### src/rtl/kinase_assay_sequencer_pkg.sv
// Shared constants for the kinase assay sequencer: state encodings, valve
// indices, pump phase patterns and the safe (isolated) pad values.
package kinase_seq_pkg;

    localparam int unsigned CTRL_A_W = 13;
    localparam int unsigned CTRL_S_W = 4;
    localparam int unsigned PUMP_A_W = 3;
    localparam int unsigned PUMP_B_W = 2;
    localparam int unsigned SEL_W    = 2;
    localparam int unsigned STATE_W  = 3;

    // Sequencer states
    localparam logic [STATE_W-1:0] ST_IDLE     = 3'd0;
    localparam logic [STATE_W-1:0] ST_LOAD     = 3'd1;
    localparam logic [STATE_W-1:0] ST_MIX      = 3'd2;
    localparam logic [STATE_W-1:0] ST_INCUBATE = 3'd3;
    localparam logic [STATE_W-1:0] ST_OUTPUT   = 3'd4;
    localparam logic [STATE_W-1:0] ST_FLUSH    = 3'd5;
    localparam logic [STATE_W-1:0] ST_DONE     = 3'd6;

    // Valve bit positions inside ctrl_a
    localparam int unsigned INLET_BASE  = 0;
    localparam int unsigned OUTLET_BASE = 3;
    localparam int unsigned MIX_ISO     = 7;

    // Peristaltic phase patterns; element 0 is the first phase after state entry
    localparam logic [2:0][PUMP_A_W-1:0] PUMP_A_PAT = {3'b101, 3'b011, 3'b110};
    localparam logic [1:0][PUMP_B_W-1:0] PUMP_B_PAT = {2'b10, 2'b01};

    // Safe / isolated pad values and the all-open flush pattern
    localparam logic [CTRL_A_W-1:0] CTRL_A_SAFE  = 13'h1FFF;
    localparam logic [CTRL_A_W-1:0] CTRL_A_FLUSH = 13'h1F00;
    localparam logic [CTRL_S_W-1:0] CTRL_S_SAFE  = 4'h0;
    localparam logic [PUMP_A_W-1:0] PUMP_A_SAFE  = 3'b111;
    localparam logic [PUMP_B_W-1:0] PUMP_B_SAFE  = 2'b11;

    // One-hot outlet select
    function automatic logic [CTRL_S_W-1:0] outlet_onehot(input logic [SEL_W-1:0] sel);
        return CTRL_S_W'(1) << sel;
    endfunction

endpackage

### src/rtl/kinase_assay_sequencer_if.sv
// Host <-> sequencer bundle: run control in, chip pad drives and status out.
//   master: host/test controller (drives start, abort, in_sel, out_sel)
//   slave : sequencer (drives busy, done, err, ctrl_a, ctrl_s, pump_a, pump_b)
interface kinase_assay_sequencer_if;
    import kinase_seq_pkg::*;

    logic                start;
    logic                abort;
    logic [SEL_W-1:0]    in_sel;
    logic [SEL_W-1:0]    out_sel;
    logic                busy;
    logic                done;
    logic                err;
    logic [CTRL_A_W-1:0] ctrl_a;
    logic [CTRL_S_W-1:0] ctrl_s;
    logic [PUMP_A_W-1:0] pump_a;
    logic [PUMP_B_W-1:0] pump_b;

    modport master (
        output start, abort, in_sel, out_sel,
        input  busy, done, err, ctrl_a, ctrl_s, pump_a, pump_b
    );

    modport slave (
        input  start, abort, in_sel, out_sel,
        output busy, done, err, ctrl_a, ctrl_s, pump_a, pump_b
    );
endinterface

### src/rtl/kinase_assay_sequencer_pump_phaser.sv
// pump_phaser: steps a pump through PHASES phases, each held DIV cycles, and
// counts strokes (one stroke = all phases once).
//   clk, rst_n     clock, async active-low reset
//   clear          return to phase 0 / zero strokes on the next edge (wins over enable)
//   enable         advance the divider
//   strokes        number of strokes for the current run
//   phase_nxt_c    phase index that will be current after the next edge
//   stroke_done_c  high in the cycle that completes the final stroke
module pump_phaser #(
    parameter  int unsigned PHASES    = 3,
    parameter  int unsigned DIV       = 1,
    parameter  int unsigned STROKES_W = 1,
    localparam int unsigned PH_W      = (PHASES > 1) ? $clog2(PHASES) : 1,
    localparam int unsigned DIV_W     = $clog2(DIV + 1)
) (
    input  logic                 clk,
    input  logic                 rst_n,
    input  logic                 clear,
    input  logic                 enable,
    input  logic [STROKES_W-1:0] strokes,
    output logic [PH_W-1:0]      phase_nxt_c,
    output logic                 stroke_done_c
);

    logic [DIV_W-1:0]     div_q,    div_d;
    logic [PH_W-1:0]      phase_q,  phase_d;
    logic [STROKES_W-1:0] stroke_q, stroke_d;

    // Divider, phase and stroke counters
    always_ff @(posedge clk or negedge rst_n) begin
        if (!rst_n) begin
            div_q    <= '0;
            phase_q  <= '0;
            stroke_q <= '0;
        end else begin
            div_q    <= div_d;
            phase_q  <= phase_d;
            stroke_q <= stroke_d;
        end
    end

    // Next counter values; the owner registers its pads from phase_nxt_c
    always_comb begin
        div_d         = div_q;
        phase_d       = phase_q;
        stroke_d      = stroke_q;
        stroke_done_c = 1'b0;
        if (clear) begin
            div_d    = '0;
            phase_d  = '0;
            stroke_d = '0;
        end else if (enable) begin
            if (div_q == DIV_W'(DIV - 1)) begin
                div_d = '0;
                if (phase_q == PH_W'(PHASES - 1)) begin
                    phase_d       = '0;
                    stroke_d      = stroke_q + STROKES_W'(1);
                    stroke_done_c = (stroke_q == strokes - STROKES_W'(1));
                end else begin
                    phase_d = phase_q + PH_W'(1);
                end
            end else begin
                div_d = div_q + DIV_W'(1);
            end
        end
        phase_nxt_c = phase_d;
    end

endmodule

### src/rtl/kinase_assay_sequencer.sv
// kinase_assay_sequencer: runs one assay (LOAD, MIX, INCUBATE, OUTPUT,
// optional FLUSH) per start request and keeps the chip isolated otherwise.
// Optional feature macro: KINASE_SEQ_FLUSH_EN adds the FLUSH state after OUTPUT.
//   clk, rst_n  clock, async active-low reset
//   bus (slave) start/abort/in_sel/out_sel in; busy/done/err and the
//               ctrl_a/ctrl_s/pump_a/pump_b pad drives out, all registered
module kinase_assay_sequencer
    import kinase_seq_pkg::*;
#(
    parameter int unsigned PUMP_DIV        = 1000,
    parameter int unsigned LOAD_STROKES    = 16,
    parameter int unsigned MIX_STROKES     = 64,
    parameter int unsigned INCUBATE_CYCLES = 100000,
    parameter int unsigned OUT_STROKES     = 16,
    parameter int unsigned FLUSH_CYCLES    = 5000
) (
    input logic                      clk,
    input logic                      rst_n,
    kinase_assay_sequencer_if.slave  bus
);

    localparam int unsigned MAX_LM = (LOAD_STROKES > MIX_STROKES) ? LOAD_STROKES : MIX_STROKES;
    localparam int unsigned MAX_STROKES = (MAX_LM > OUT_STROKES) ? MAX_LM : OUT_STROKES;
    localparam int unsigned STROKES_W = $clog2(MAX_STROKES + 1);
    // One timer serves INCUBATE and FLUSH, sized for the longer of the two
    localparam int unsigned CYC_MAX = (INCUBATE_CYCLES > FLUSH_CYCLES) ? INCUBATE_CYCLES : FLUSH_CYCLES;
    localparam int unsigned CYC_W = $clog2(CYC_MAX + 1);

    logic [STATE_W-1:0]  state_q, state_d;
    logic [SEL_W-1:0]    in_sel_q, in_sel_d;
    logic [SEL_W-1:0]    out_sel_q, out_sel_d;
    logic [CYC_W-1:0]    cyc_q, cyc_d;

    logic [CTRL_A_W-1:0] ctrl_a_q, ctrl_a_d;
    logic [CTRL_S_W-1:0] ctrl_s_q, ctrl_s_d;
    logic [PUMP_A_W-1:0] pump_a_q, pump_a_d;
    logic [PUMP_B_W-1:0] pump_b_q, pump_b_d;
    logic                busy_q, busy_d;
    logic                done_q, done_d;
    logic                err_q, err_d;

    logic                 pa_en, pb_en;
    logic [1:0]           pa_phase;
    logic [0:0]           pb_phase;
    logic                 pa_done, pb_done;
    logic [STROKES_W-1:0] pa_strokes;
    logic [3:0]           in_idx, out_idx;

    // Pumps idle (held at phase 0) outside the states that drive them
    assign pa_en      = (state_q == ST_LOAD) || (state_q == ST_OUTPUT);
    assign pb_en      = (state_q == ST_MIX);
    assign pa_strokes = (state_q == ST_LOAD) ? STROKES_W'(LOAD_STROKES) : STROKES_W'(OUT_STROKES);

    pump_phaser #(
        .PHASES    (3),
        .DIV       (PUMP_DIV),
        .STROKES_W (STROKES_W)
    ) u_pump_a (
        .clk           (clk),
        .rst_n         (rst_n),
        .clear         (!pa_en),
        .enable        (pa_en),
        .strokes       (pa_strokes),
        .phase_nxt_c   (pa_phase),
        .stroke_done_c (pa_done)
    );

    pump_phaser #(
        .PHASES    (2),
        .DIV       (PUMP_DIV),
        .STROKES_W (STROKES_W)
    ) u_pump_b (
        .clk           (clk),
        .rst_n         (rst_n),
        .clear         (!pb_en),
        .enable        (pb_en),
        .strokes       (STROKES_W'(MIX_STROKES)),
        .phase_nxt_c   (pb_phase),
        .stroke_done_c (pb_done)
    );

    // State, run selection, timer and registered pads
    always_ff @(posedge clk or negedge rst_n) begin
        if (!rst_n) begin
            state_q   <= ST_IDLE;
            in_sel_q  <= '0;
            out_sel_q <= '0;
            cyc_q     <= '0;
            ctrl_a_q  <= CTRL_A_SAFE;
            ctrl_s_q  <= CTRL_S_SAFE;
            pump_a_q  <= PUMP_A_SAFE;
            pump_b_q  <= PUMP_B_SAFE;
            busy_q    <= 1'b0;
            done_q    <= 1'b0;
            err_q     <= 1'b0;
        end else begin
            state_q   <= state_d;
            in_sel_q  <= in_sel_d;
            out_sel_q <= out_sel_d;
            cyc_q     <= cyc_d;
            ctrl_a_q  <= ctrl_a_d;
            ctrl_s_q  <= ctrl_s_d;
            pump_a_q  <= pump_a_d;
            pump_b_q  <= pump_b_d;
            busy_q    <= busy_d;
            done_q    <= done_d;
            err_q     <= err_d;
        end
    end

    // Next state, then pads decoded from the next state so they switch with it
    always_comb begin
        state_d   = state_q;
        in_sel_d  = in_sel_q;
        out_sel_d = out_sel_q;
        cyc_d     = '0;
        err_d     = 1'b0;
        ctrl_a_d  = CTRL_A_SAFE;
        ctrl_s_d  = CTRL_S_SAFE;
        pump_a_d  = PUMP_A_SAFE;
        pump_b_d  = PUMP_B_SAFE;

        case (state_q)
            ST_IDLE: begin
                if (bus.start && !bus.abort) begin
                    if (bus.in_sel == SEL_W'(3)) begin
                        err_d = 1'b1;
                    end else begin
                        state_d   = ST_LOAD;
                        in_sel_d  = bus.in_sel;
                        out_sel_d = bus.out_sel;
                    end
                end
            end
            ST_LOAD: begin
                if (pa_done) state_d = ST_MIX;
            end
            ST_MIX: begin
                if (pb_done) state_d = ST_INCUBATE;
            end
            ST_INCUBATE: begin
                if (cyc_q == CYC_W'(INCUBATE_CYCLES - 1)) state_d = ST_OUTPUT;
                else cyc_d = cyc_q + CYC_W'(1);
            end
            ST_OUTPUT: begin
`ifdef KINASE_SEQ_FLUSH_EN
                if (pa_done) state_d = ST_FLUSH;
`else
                if (pa_done) state_d = ST_DONE;
`endif
            end
`ifdef KINASE_SEQ_FLUSH_EN
            ST_FLUSH: begin
                if (cyc_q == CYC_W'(FLUSH_CYCLES - 1)) state_d = ST_DONE;
                else cyc_d = cyc_q + CYC_W'(1);
            end
`endif
            ST_DONE: state_d = ST_IDLE;
            default: state_d = ST_IDLE;
        endcase

        // Abort beats everything, including a start seen in IDLE
        if (bus.abort) state_d = ST_IDLE;

        in_idx  = 4'(INLET_BASE) + 4'(in_sel_d);
        out_idx = 4'(OUTLET_BASE) + 4'(out_sel_d);
        busy_d  = (state_d != ST_IDLE);
        done_d  = (state_d == ST_DONE);

        case (state_d)
            ST_LOAD: begin
                ctrl_a_d[in_idx] = 1'b0;
                pump_a_d         = PUMP_A_PAT[pa_phase];
            end
            ST_MIX: begin
                ctrl_a_d[MIX_ISO] = 1'b0;
                pump_b_d          = PUMP_B_PAT[pb_phase];
            end
            ST_OUTPUT: begin
                ctrl_a_d[out_idx] = 1'b0;
                ctrl_s_d          = outlet_onehot(out_sel_d);
                pump_a_d          = PUMP_A_PAT[pa_phase];
            end
`ifdef KINASE_SEQ_FLUSH_EN
            ST_FLUSH: begin
                ctrl_a_d = CTRL_A_FLUSH;
                pump_a_d = '0;
                pump_b_d = '0;
            end
`endif
            default: ;
        endcase
    end

    assign bus.ctrl_a = ctrl_a_q;
    assign bus.ctrl_s = ctrl_s_q;
    assign bus.pump_a = pump_a_q;
    assign bus.pump_b = pump_b_q;
    assign bus.busy   = busy_q;
    assign bus.done   = done_q;
    assign bus.err    = err_q;

endmodule

### src/flat_wrapper.sv
// flat-port wrapper written by rule: the top's interface ports become plain ports
module kinase_assay_sequencer_flat import kinase_seq_pkg::*;
#(
    parameter int unsigned PUMP_DIV        = 1000,
    parameter int unsigned LOAD_STROKES    = 16,
    parameter int unsigned MIX_STROKES     = 64,
    parameter int unsigned INCUBATE_CYCLES = 100000,
    parameter int unsigned OUT_STROKES     = 16,
    parameter int unsigned FLUSH_CYCLES    = 5000
)
  (clk, rst_n, bus_start, bus_abort, bus_in_sel, bus_out_sel, bus_busy, bus_done, bus_err, bus_ctrl_a, bus_ctrl_s, bus_pump_a, bus_pump_b);
  kinase_assay_sequencer_if bus_i ();
  input logic clk;
  input logic rst_n;
  input wire logic [$bits(bus_i.start)-1:0] bus_start;
  input wire logic [$bits(bus_i.abort)-1:0] bus_abort;
  input wire logic [$bits(bus_i.in_sel)-1:0] bus_in_sel;
  input wire logic [$bits(bus_i.out_sel)-1:0] bus_out_sel;
  output wire logic [$bits(bus_i.busy)-1:0] bus_busy;
  output wire logic [$bits(bus_i.done)-1:0] bus_done;
  output wire logic [$bits(bus_i.err)-1:0] bus_err;
  output wire logic [$bits(bus_i.ctrl_a)-1:0] bus_ctrl_a;
  output wire logic [$bits(bus_i.ctrl_s)-1:0] bus_ctrl_s;
  output wire logic [$bits(bus_i.pump_a)-1:0] bus_pump_a;
  output wire logic [$bits(bus_i.pump_b)-1:0] bus_pump_b;
  assign bus_i.start = bus_start;
  assign bus_i.abort = bus_abort;
  assign bus_i.in_sel = bus_in_sel;
  assign bus_i.out_sel = bus_out_sel;
  assign bus_busy = bus_i.busy;
  assign bus_done = bus_i.done;
  assign bus_err = bus_i.err;
  assign bus_ctrl_a = bus_i.ctrl_a;
  assign bus_ctrl_s = bus_i.ctrl_s;
  assign bus_pump_a = bus_i.pump_a;
  assign bus_pump_b = bus_i.pump_b;
  kinase_assay_sequencer #(.PUMP_DIV(PUMP_DIV), .LOAD_STROKES(LOAD_STROKES), .MIX_STROKES(MIX_STROKES), .INCUBATE_CYCLES(INCUBATE_CYCLES), .OUT_STROKES(OUT_STROKES), .FLUSH_CYCLES(FLUSH_CYCLES)) u_core (.clk(clk), .rst_n(rst_n), .bus(bus_i));
endmodule
### config.mk
export PLATFORM = ihp-sg13g2
export DESIGN_NAME = kinase_assay_sequencer_flat
export DESIGN_NICKNAME = d
export VERILOG_FILES = /design/src/rtl/kinase_assay_sequencer_pkg.sv /design/src/rtl/kinase_assay_sequencer_if.sv /design/src/rtl/kinase_assay_sequencer_pump_phaser.sv /design/src/rtl/kinase_assay_sequencer.sv /design/src/flat_wrapper.sv
export SDC_FILE = /design/constraint.sdc
export NUM_CORES = 1
export LEC_CHECK = 0
export BUFFER_PORTS_ARGS = -buffer_cell sg13g2_buf_2
export CAP_MARGIN = 0
export CELL_PAD_IN_SITES_DETAIL_PLACEMENT = 1
export CELL_PAD_IN_SITES_GLOBAL_PLACEMENT = 1
export CORE_MARGIN = 20
export CORE_UTILIZATION = 28
export DETAILED_ROUTE_END_ITERATION = 12
export PLACE_DENSITY = 0.51
export SLEW_MARGIN = 10
export SYNTH_ARGS = -nofsm -noshare
export SYNTH_HDL_FRONTEND = slang
export SYNTH_HIERARCHICAL = 1
export SYNTH_SLANG_ARGS = --single-unit
export TNS_END_PERCENT = 50
### constraint.sdc
create_clock -name clk -period 2.3 [get_ports clk]
set_input_delay 0.345 -clock clk [delete_from_list [all_inputs] [get_ports clk]]
set_output_delay 0.345 -clock clk [all_outputs]
set_load 0.02 [all_outputs]
==> flow_summary.ini, run 1 <==
[outcome]
status = complete, but fails checks
failed_checks = max-fanout violations

[critical_path]
worstPathRequired_ps = 2470
r2r_start = u_core/state_q[2]$_DFF_PN0_
criticalPathCategory = flip-flop to flip-flop
cp_max_fo = 6
crit_arrival_ps = 2140
startpoint_type = flip-flop
end_kind = flip-flop
crit_start = u_core/state_q[2]$_DFF_PN0_
worstRegToRegCells = 12

[yosys]
synthXorXnorAreaFrac_pct = 8.446
ys_seq_area_share_pct = 50.20
ys_types = 35
synth_comb_area_leader = simple AND/OR/NAND/NOR gates
synth_flop_cell = dfrbpq_1
synthTopCellsByArea = dfrbpq_1 (50%), nor2_1 (6.3%), xor2_1 (4.8%), xnor2_1 (3.7%), nand4_1 (3.4%)
syn_inst = 490
synth_compound_area_share_pct = 6.264
syn-cell-area_um2 = 7905
synth_top_area_share_pct = 50.20
muxShareOfSynthArea_pct = 1.836
yosysWarningCount = 6
synth_seq_cells = 81
netlist.top_cell.by_area = dfrbpq_1
yosys.area_share.simple_pct = 28.16
synth_area_per_cell_um2 = 16.13

[timing]
fin_crit_sh_pct = 85.47
max_freq_mhz = 508.7
hold-worst-slack_ps = 249.9
finalCriticalPeriod_ps = 1966
relSlewSlack_pct = 86.23
timing.setup.tns_ps = 0
rsz0062_at_grt = no
setup_violations = 0
skew_ps = 4.858
drv_fanout = 1
tightest_slew_ps = 345.2
drv_slew = 0
timing.final.hold_violations = 0

[global_route]
grt_use_total_pct = 4.807
antenna_found_initial = 0
grt_pass1_vias = 3806
overflow = 0
grt_max_degree = 17
grt_pass1_wl_um = 23750

[cts]
htreeDepth = 4
cts_resized = 0
ctsLongestPathBuffers = 2
post-cts-setup-buffer-count = 0
cts_root_buffer = buf_8
clk_latency_ps = 300
cts_inserted_buffers = 17
cts_sinks = 81
holdBufCountCts = 0
cts_tree = done
clkTransAtPathRegs_ps = 30

[floorplanning]
die_w_um = 208.0
die_height_um = 208.0
initial_core_util_pct = 29.03
tap_cells = 0
ios = 33
fp.dieArea_um2 = 43270
rows = 43
core_um2 = 27230

[layout]
fin_util_pct = 34.73
nets = 610
layout_common_cells = dfrbpq_1 (81), nor2_1 (68), inv_1 (55), tielo (44), buf_1 (36)
design_area_um2 = 9457
n_antenna_cell = 0
drive_gt1_share_pct = 8.780
area_delta_synth_final_pct = 19.62
final_common_cell = dfrbpq_1

[placement]
port_buffers = 27
dp_hpwl_um = 11230
placed_cell_area_um2 = 8611
routabilityCongestion = 0.4740

[detailed_routing]
wl_per_cell_um = 23.83
wl_metal4_um = 36
metal3_length_um = 5999
wl_metal2_um = 8621
vias = 3428
vias_per_cell = 5.574
drc = 0
drt_iter0_drc = 103
drt.antenna.violating_nets = 0
routed_wl_um = 14660
dr.pass1.iters = 4

[min_path]
hold_class = input pin to flip-flop
whs_path_depth = 3
holdCritStartpoint = bus_in_sel[0]

[flow_run]
cap_viol_max_count = 0

[pwr]
finalPower_uw = 3597
power.density_nw_per_um2 = 380.4
vdd_ir_drop_max_uv = 5236
p_leak_uw = 1.092
report_power, final:
group	internal, uW	switching (uW)	total (uW)
Clock	1060	476	1540
Combinational	39.5	81.3	121
Sequential	1930	8.14	1940
synth_stat cells, types with 8 or more instances:
| master | count |
|---|---|
| xnor2_1 | 20 |
| a21oi_1 | 24 |
| nor3_1 | 26 |
| nand4_1 | 25 |
| buf_1 | 19 |
| inv_1 | 40 |
| nor2b_1 | 13 |
| mux2_1 | 8 |
| xor2_1 | 26 |
| dfrbpq_1 | 81 |
| nor2_1 | 69 |
| o21ai_1 | 17 |
| nor4_1 | 11 |
| and2_1 | 11 |
| nand2_1 | 29 |
| nand3_1 | 18 |
worst max-delay path, stage by stage, from the launching register on:
cell      delay (ps)
dfrbpq_1         230
xor2_1           130
nand2_1           90
inv_1             90
and2_1           120
nand4_1          130
nor4_2           210
nor2_1           100
a22oi_1          140
nand2_1          210
nor4_1           150
buf_1            140
nor2b_1          110
worst paths after layout:
| check | end | slack (ps) |
|---|---|---|
| setup / recovery | u_core/bus.pump_b[1]$_DFF_PN1_ | 330 |
| hold / removal | u_core/bus.err$_DFF_PN0_ | 250 |
| setup reg to reg | u_core/bus.pump_b[1]$_DFF_PN1_ | 330 |
| hold reg to reg | u_core/bus.ctrl_a[4]$_DFF_PN1_ | 300 |
| max in group asynchronous | u_core/u_pump_a/div_q[7]$_DFFE_PN0P_ | 1440 |
| min in group asynchronous | u_core/out_sel_q[1]$_DFF_PN0_ | 300 |
layer usage:
layer / share of wire [%] / GRT usage, %
Metal5: 0 / 0
Metal4: 0.25 / 0
Metal3: 41 / 7.548
Metal2: 59 / 12.18
cell families (layout without fill, tap and decap cells):
| logic type | after synthesis | after routing |
|---|---|---|
| other | 2 | 53 |
| multiplexers | 8 | 8 |
| XOR/XNOR | 46 | 46 |
| AO/OA/AOI/OAI | 51 | 51 |
| buffers and inverters | 61 | 135 |
| AND/OR/NAND/NOR | 241 | 241 |
| flip-flops | 81 | 81 |
sequential cells by signal, indices dropped and copies added (netlist names), 3 cells and up:
name                      count
u_core/cyc_q                 17
u_core/u_pump_a/div_q        10
u_core/u_pump_b/div_q        10
u_core/bus.ctrl_a             8
u_core/u_pump_a/stroke_q      7
u_core/u_pump_b/stroke_q      7
u_core/bus.ctrl_s             4
u_core/bus.pump_a             3
u_core/state_q                3
stage by stage:
step / worst slack [ps] / instances
after floorplan: 355.8 / 541
after global placement: 292.9 / 583
after detailed placement: 182.0 / 583
after CTS: 170.6 / 615
after global routing: 35.19 / 615
final: 334.2 / 615
layout make-up:
cell class                 instances  area, um^2
inverter                          40       217.7
sequential                        81        3968
multi-input combinational        346        3549
tie                               53       384.7
fill                            1966       17770
clock inverter                    15       81.65
clock buffer                      17       749.3
timing repair buffer              63       506.2
No activity file was read; power rests on OpenSTA's default activity.
==> run 2: changes to the inputs <==
clock period = 2 ns   (was 2.3 ns; I/O delays follow)
==> run 2 against run 1 <==
- the run still ends with max-fanout violations unresolved
- sequential power is 15% higher
- combinational power is 15% higher
- power is 15% higher
- final area is 1.0% higher
- clock power is 15% higher
- clock skew is 8.8 ps higher
- wire length is 3.1% lower
- die area stayed put
- hold slack worse by 55 ps
- count of clock-buffer cells in the layout stayed put
- critical path depth stayed put
- critical endpoint is now u_core/bus.ctrl_a[1]$_DFF_PN1_
- largest cell class unchanged
- highest routed layer unchanged
==> flow_summary.ini, run 2 (synthesized netlist as in run 1, its figures left out) <==
[critical_path]
cp_num_cells = 12
r2r_end = u_core/bus.ctrl_a[1]$_DFF_PN1_
criticalPathCategory = flip-flop to flip-flop
max_stage_delay_ps = 180
path_cells = buf_1, nand2b_1, nor2_2, inv_1, nor4_2, nand4_1, a221oi_1, nor2b_1, a22oi_1, nor3_1, nor2_1, nor4_1
end_kind = flip-flop
rrSetupSlack_ps = 210
worstPathRequired_ps = 2160
r2r_start = u_core/state_q[2]$_DFF_PN0_
cp_max_fo = 6
crit_arrival_ps = 1950
critPathTopFamily = simple AND/OR/NAND/NOR gates
worst-path-buf-inv = 2
worstRegToRegCells = 12
slowest_stage = dfrbpq_1
startpoint_type = flip-flop

[cts]
cts_sinks = 81
cts_tree = done
htreeDepth = 4
clkTransAtPathRegs_ps = 30
clk_latency_ps = 310
cts_inserted_buffers = 17
ctsLongestPathBuffers = 2
cts_root_buffer = buf_8

[detailed_routing]
drc = 0
metal3_length_um = 5997
routed_wl_um = 14200
vias_per_cell = 5.546
top_layer = Metal4
wl_metal4_um = 97
drt.antenna.violating_nets = 0
vias = 3461
dr.pass1.iters = 4
wl_metal2_um = 8107
wl_per_cell_um = 22.76
drt_iter0_drc = 117

[global_route]
grt_pass1_wl_um = 22880
grt_pass1_vias = 3732
antenna_found_initial = 0
grt_use_total_pct = 4.646
overflow = 0
grt_max_degree = 17

[timing]
rsz0062_at_grt = yes
finalCriticalPeriod_ps = 1792
setup_violations = 0
timing.final.hold_violations = 0
skew_ps = 13.63
drv_slew = 0
timing.setup.tns_ps = 0
tightest_slew_ps = 338.5
relSlewSlack_pct = 86.50
max_freq_mhz = 558.1
drv_fanout = 1
fin_crit_sh_pct = 89.59

[floorplanning]
die_height_um = 208.0
ios = 33
tap_cells = 0
die_w_um = 208.0
initial_core_util_pct = 29.03
rows = 43
core_um2 = 27230
fp.dieArea_um2 = 43270

[pwr]
finalPower_uw = 4143
power.density_nw_per_um2 = 433.8
vdd_ir_drop_max_uv = 9687
p_leak_uw = 1.089

[layout]
area_delta_synth_final_pct = 20.82
final_common_cell = dfrbpq_1
n_antenna_cell = 0
nets = 619
reg_top3 = u_core/cyc_q (17), u_core/u_pump_a/div_q (10), u_core/u_pump_b/div_q (10)
drive_gt1_share_pct = 9.776
num-fill-cells = 1941
largest_reg_flops = 17
largest-register = u_core/cyc_q
final_cells = 624
layout_common_cells = dfrbpq_1 (81), nor2_1 (67), inv_1 (55), tielo (44), buf_1 (43)

[min_path]
hold_class = input pin to flip-flop
holdCritStartpoint = bus_in_sel[0]
min_to = u_core/bus.err$_DFF_PN0_
whs_path_depth = 3

[outcome]
failed_checks = max-fanout violations
status = complete, but fails checks

[flow_run]
cap_viol_max_count = 0

[placement]
routabilityCongestion = 0.4741
dp_hpwl_um = 10950
port_buffers = 27
dp_cells = 591
run 2: through the flow:
| step | utilization, % | worst slack (ps) | instance area (um^2) | hold WS, ps |
|---|---|---|---|---|
| after detailed placement | 31.84 | -16.07 | 8669 | 317.4 |
| after global routing | 35.08 | -1.442 | 9551 | 166.3 |
| after CTS | 34.90 | 41.94 | 9504 | 185.2 |
| after global placement | 31.84 | 1.489 | 8669 | 299.9 |
| final | 35.08 | 208.1 | 9551 | 194.8 |
| after floorplan | - | 55.78 | 8275 | 257.3 |
run 2: tightest hold or removal path, stage by stage:
cell and delay [ps]:
buf_2 70, nand2_1 50, nor3_1 50
run 2: worst max-delay path by stage:
stage,start,end,slack (ps)
final,u_core/state_q[2]$_DFF_PN0_,u_core/bus.ctrl_a[1]$_DFF_PN1_,210
after global routing,u_core/state_q[2]$_DFF_PN0_,u_core/bus.pump_a[0]$_DFF_PN1_,-1
after CTS,u_core/state_q[2]$_DFF_PN0_,u_core/bus.pump_a[0]$_DFF_PN1_,40
after detailed placement,u_core/state_q[2]$_DFF_PN0_,u_core/bus.pump_a[0]$_DFF_PN1_,-20
after global placement,u_core/state_q[2]$_DFF_PN0_,u_core/bus.pump_a[0]$_DFF_PN1_,1
after floorplan,u_core/state_q[2]$_DFF_PN0_,u_core/bus.pump_a[0]$_DFF_PN1_,60
run 2: what timing repair did:
action                     in CTS  in global routing
pin swaps                       0                  3
hold buffers                    0                  0
setup endpoints to repair       1                 13
setup buffers                   0                  1
hold endpoints to repair        0                  0
gates resized for setup         1                  8
run 2: layer usage:
metal	up-vias	global-route usage, %
Metal2	1518	11.57
Metal3	16	7.451
Metal4	0	0
Metal1	1927	-
Metal5	-	0
run 2: report_power, final:
| group | total, uW | switching, uW | internal (uW) |
|---|---|---|---|
| combinational | 139 | 92.0 | 47.0 |
| sequential | 2230 | 9.52 | 2220 |
| clock | 1770 | 552 | 1220 |
run 2: layout make-up:
type,instances,area [um^2],share of cell area (%)
Tie cell,53,384.7,4.027
Clock inverter,15,81.65,0.8549
Inverter,40,217.7,2.280
Sequential cell,81,3968,41.55
Timing Repair Buffer,72,575.2,6.022
Clock buffer,17,749.3,7.846
Multi-Input combinational cell,346,3574,37.42
==> run 3: changes to the inputs <==
CTS_BUF_LIST = sg13g2_buf_2 sg13g2_buf_4 sg13g2_buf_8   (was unset)
PLACE_DENSITY = unset   (was 0.51)
PLACE_DENSITY_LB_ADDON = 0.1   (was unset)
==> run 3 against run 2 <==
- the flow still finishes with violations (max-fanout violations)
- sequential share of layout area is 1.2 points higher
- worst setup slack worse by 120 ps
- clock skew is 8.8 ps lower
- fmax is 6.1% lower
- clock power is 38% lower
- power is 16% lower
- hold slack better by 28 ps
- critical path type unchanged
- largest power group unchanged
==> flow_summary.ini, run 3 (synthesized netlist as in run 1, its figures left out) <==
[outcome]
status = complete, but fails checks
failed_checks = max-fanout violations

[pwr]
p_comb_share_pct = 4.2
p_leak_uw = 1.098
p_int_uw = 2912
power_frac_seq_pct = 64.1
p_clk_share_pct = 31.7
power_switching_uw = 563.1
sw_frac_of_total_pct = 16.20
power.density_nw_per_um2 = 374.0
vdd_ir_drop_max_uv = 9045
finalPower_uw = 3476

[timing]
drv_fanout = 1
finalCriticalPeriod_ps = 1908
skew_ps = 4.852
setup_violations = 0
fin_crit_sh_pct = 95.40
drv_slew = 0
rsz0062_at_grt = yes
timing.final.hold_violations = 0
relSlewSlack_pct = 84.49
max_freq_mhz = 524.1
tightest_slew_ps = 389.0

[critical_path]
worstPathRequired_ps = 2090
crit_start = u_core/state_q[2]$_DFF_PN0_
max_stage_delay_ps = 200
criticalPathCategory = flip-flop to flip-flop
cp_max_fo = 6
r2r_end = u_core/bus.ctrl_a[2]$_DFF_PN1_
rrSetupSlack_ps = 90
worstRegToRegCells = 12
startpoint_type = flip-flop
critPathTopFamily = simple AND/OR/NAND/NOR gates
end_kind = flip-flop
crit_arrival_ps = 2000
worst-path-buf-inv = 1
slowest_stage = a221oi_1
r2r_start = u_core/state_q[2]$_DFF_PN0_
path_cells = buf_2, nand2b_2, nor2_2, nand4_1, nor2_2, nand4_1, a221oi_1, nor2b_2, a22oi_1, nor2_1, a21oi_1, nor3_1

[min_path]
holdCritStartpoint = bus_abort
min_to = u_core/state_q[1]$_DFF_PN0_
whs_path_depth = 2
hold_class = input pin to flip-flop

[layout]
layout_common_cells = dfrbpq_1 (81), nor2_1 (67), inv_1 (55), buf_1 (45), tielo (44)
final_cells = 628
n_antenna_cell = 0
final_common_cell = dfrbpq_1
reg_top3 = u_core/cyc_q (17), u_core/u_pump_a/div_q (10), u_core/u_pump_b/div_q (10)
nets = 623
largest_reg_flops = 17
largest-register = u_core/cyc_q
num-fill-cells = 1955
area_delta_synth_final_pct = 17.56
drive_gt1_share_pct = 10.99

[floorplanning]
rows = 43
fp.dieArea_um2 = 43270
tap_cells = 0
ios = 33
initial_core_util_pct = 29.03
die_height_um = 208.0
core_um2 = 27230
die_w_um = 208.0

[placement]
port_buffers = 27
dp_cells = 591
dp_hpwl_um = 11470
routabilityCongestion = 0.4797

[cts]
holdBufCountCts = 0
clk_latency_ps = 230
cts_sinks = 81
cts_root_buffer = buf_8
ctsLongestPathBuffers = 2
clkTransAtPathRegs_ps = 30
cts_tree = done
htreeDepth = 4
cts_inserted_buffers = 17

[global_route]
grt_pass1_vias = 3787
grt_max_degree = 17
grt_pass1_wl_um = 23760
grt_use_total_pct = 4.821
antenna_found_initial = 0
overflow = 0

[detailed_routing]
wl_per_cell_um = 23.74
drt_iter0_drc = 123
vias_per_cell = 5.594
drc = 0
dr.pass1.iters = 4
vias = 3513
drt.antenna.violating_nets = 0
routed_wl_um = 14910

[flow_run]
cap_viol_max_count = 0
run 3: power groups by stage:
stage	logic, uW	registers [uW]	clock network (uW)
floorplan	81.1	2250	0
global placement	138	2250	0
detailed placement	140	2250	0
CTS	141	2230	1130
global route	167	2230	1200
finish	146	2230	1100
run 3: what timing repair did:
item	in CTS	in global routing
setup endpoints to repair	13	19
cloned	0	0
pin swaps	1	6
setup buffers	0	5
gates resized for setup	5	9
run 3: layer usage:
| metal | part of all wire (%) | GRT usage (%) | wire length (um) | up-vias |
|---|---|---|---|---|
| Metal2 | 58 | 12.20 | 8594 | 1565 |
| Metal4 | 0.56 | 0 | 84 | 0 |
| Metal3 | 42 | 7.580 | 6227 | 20 |
| Metal1 | - | - | - | 1928 |
| Metal5 | 0 | 0 | 0 | - |
run 3: worst max-delay path by stage:
stage | end | depth (start not counted)
global placement | u_core/bus.pump_a[1]$_DFF_PN1_ | 12
detailed placement | u_core/bus.pump_a[1]$_DFF_PN1_ | 12
CTS | u_core/bus.pump_a[1]$_DFF_PN1_ | 12
global route | u_core/bus.ctrl_a[2]$_DFF_PN1_ | 12
finish | u_core/bus.ctrl_a[2]$_DFF_PN1_ | 12
floorplan | u_core/bus.pump_a[0]$_DFF_PN1_ | 12
run 3: area by class of cell:
cell class	count	area [um^2]	area share (%)
tie cells	53	384.7	4.139
multi-input cells	346	3627	39.03
inverters	40	217.7	2.343
flip-flops and latches	81	3968	42.70
clock buffers	17	401.0	4.315
repair buffers	76	613.3	6.599
clock inverters	15	81.65	0.8786
run 3: per-stage QoR:
step | util [%] | setup WS [ps] | setup TNS, ps | hold WS [ps] | area, um^2
CTS | 33.74 | 0.6397 | 0 | 207.0 | 9186
global placement | 31.87 | -79.04 | -199.6 | 284.0 | 8678
detailed placement | 31.87 | -145.5 | -613.3 | 305.2 | 8678
floorplan | - | 55.78 | 0 | 257.3 | 8275
finish | 34.13 | 91.92 | 0 | 223.2 | 9293
global route | 34.13 | -45.95 | -249.8 | 205.7 | 9293
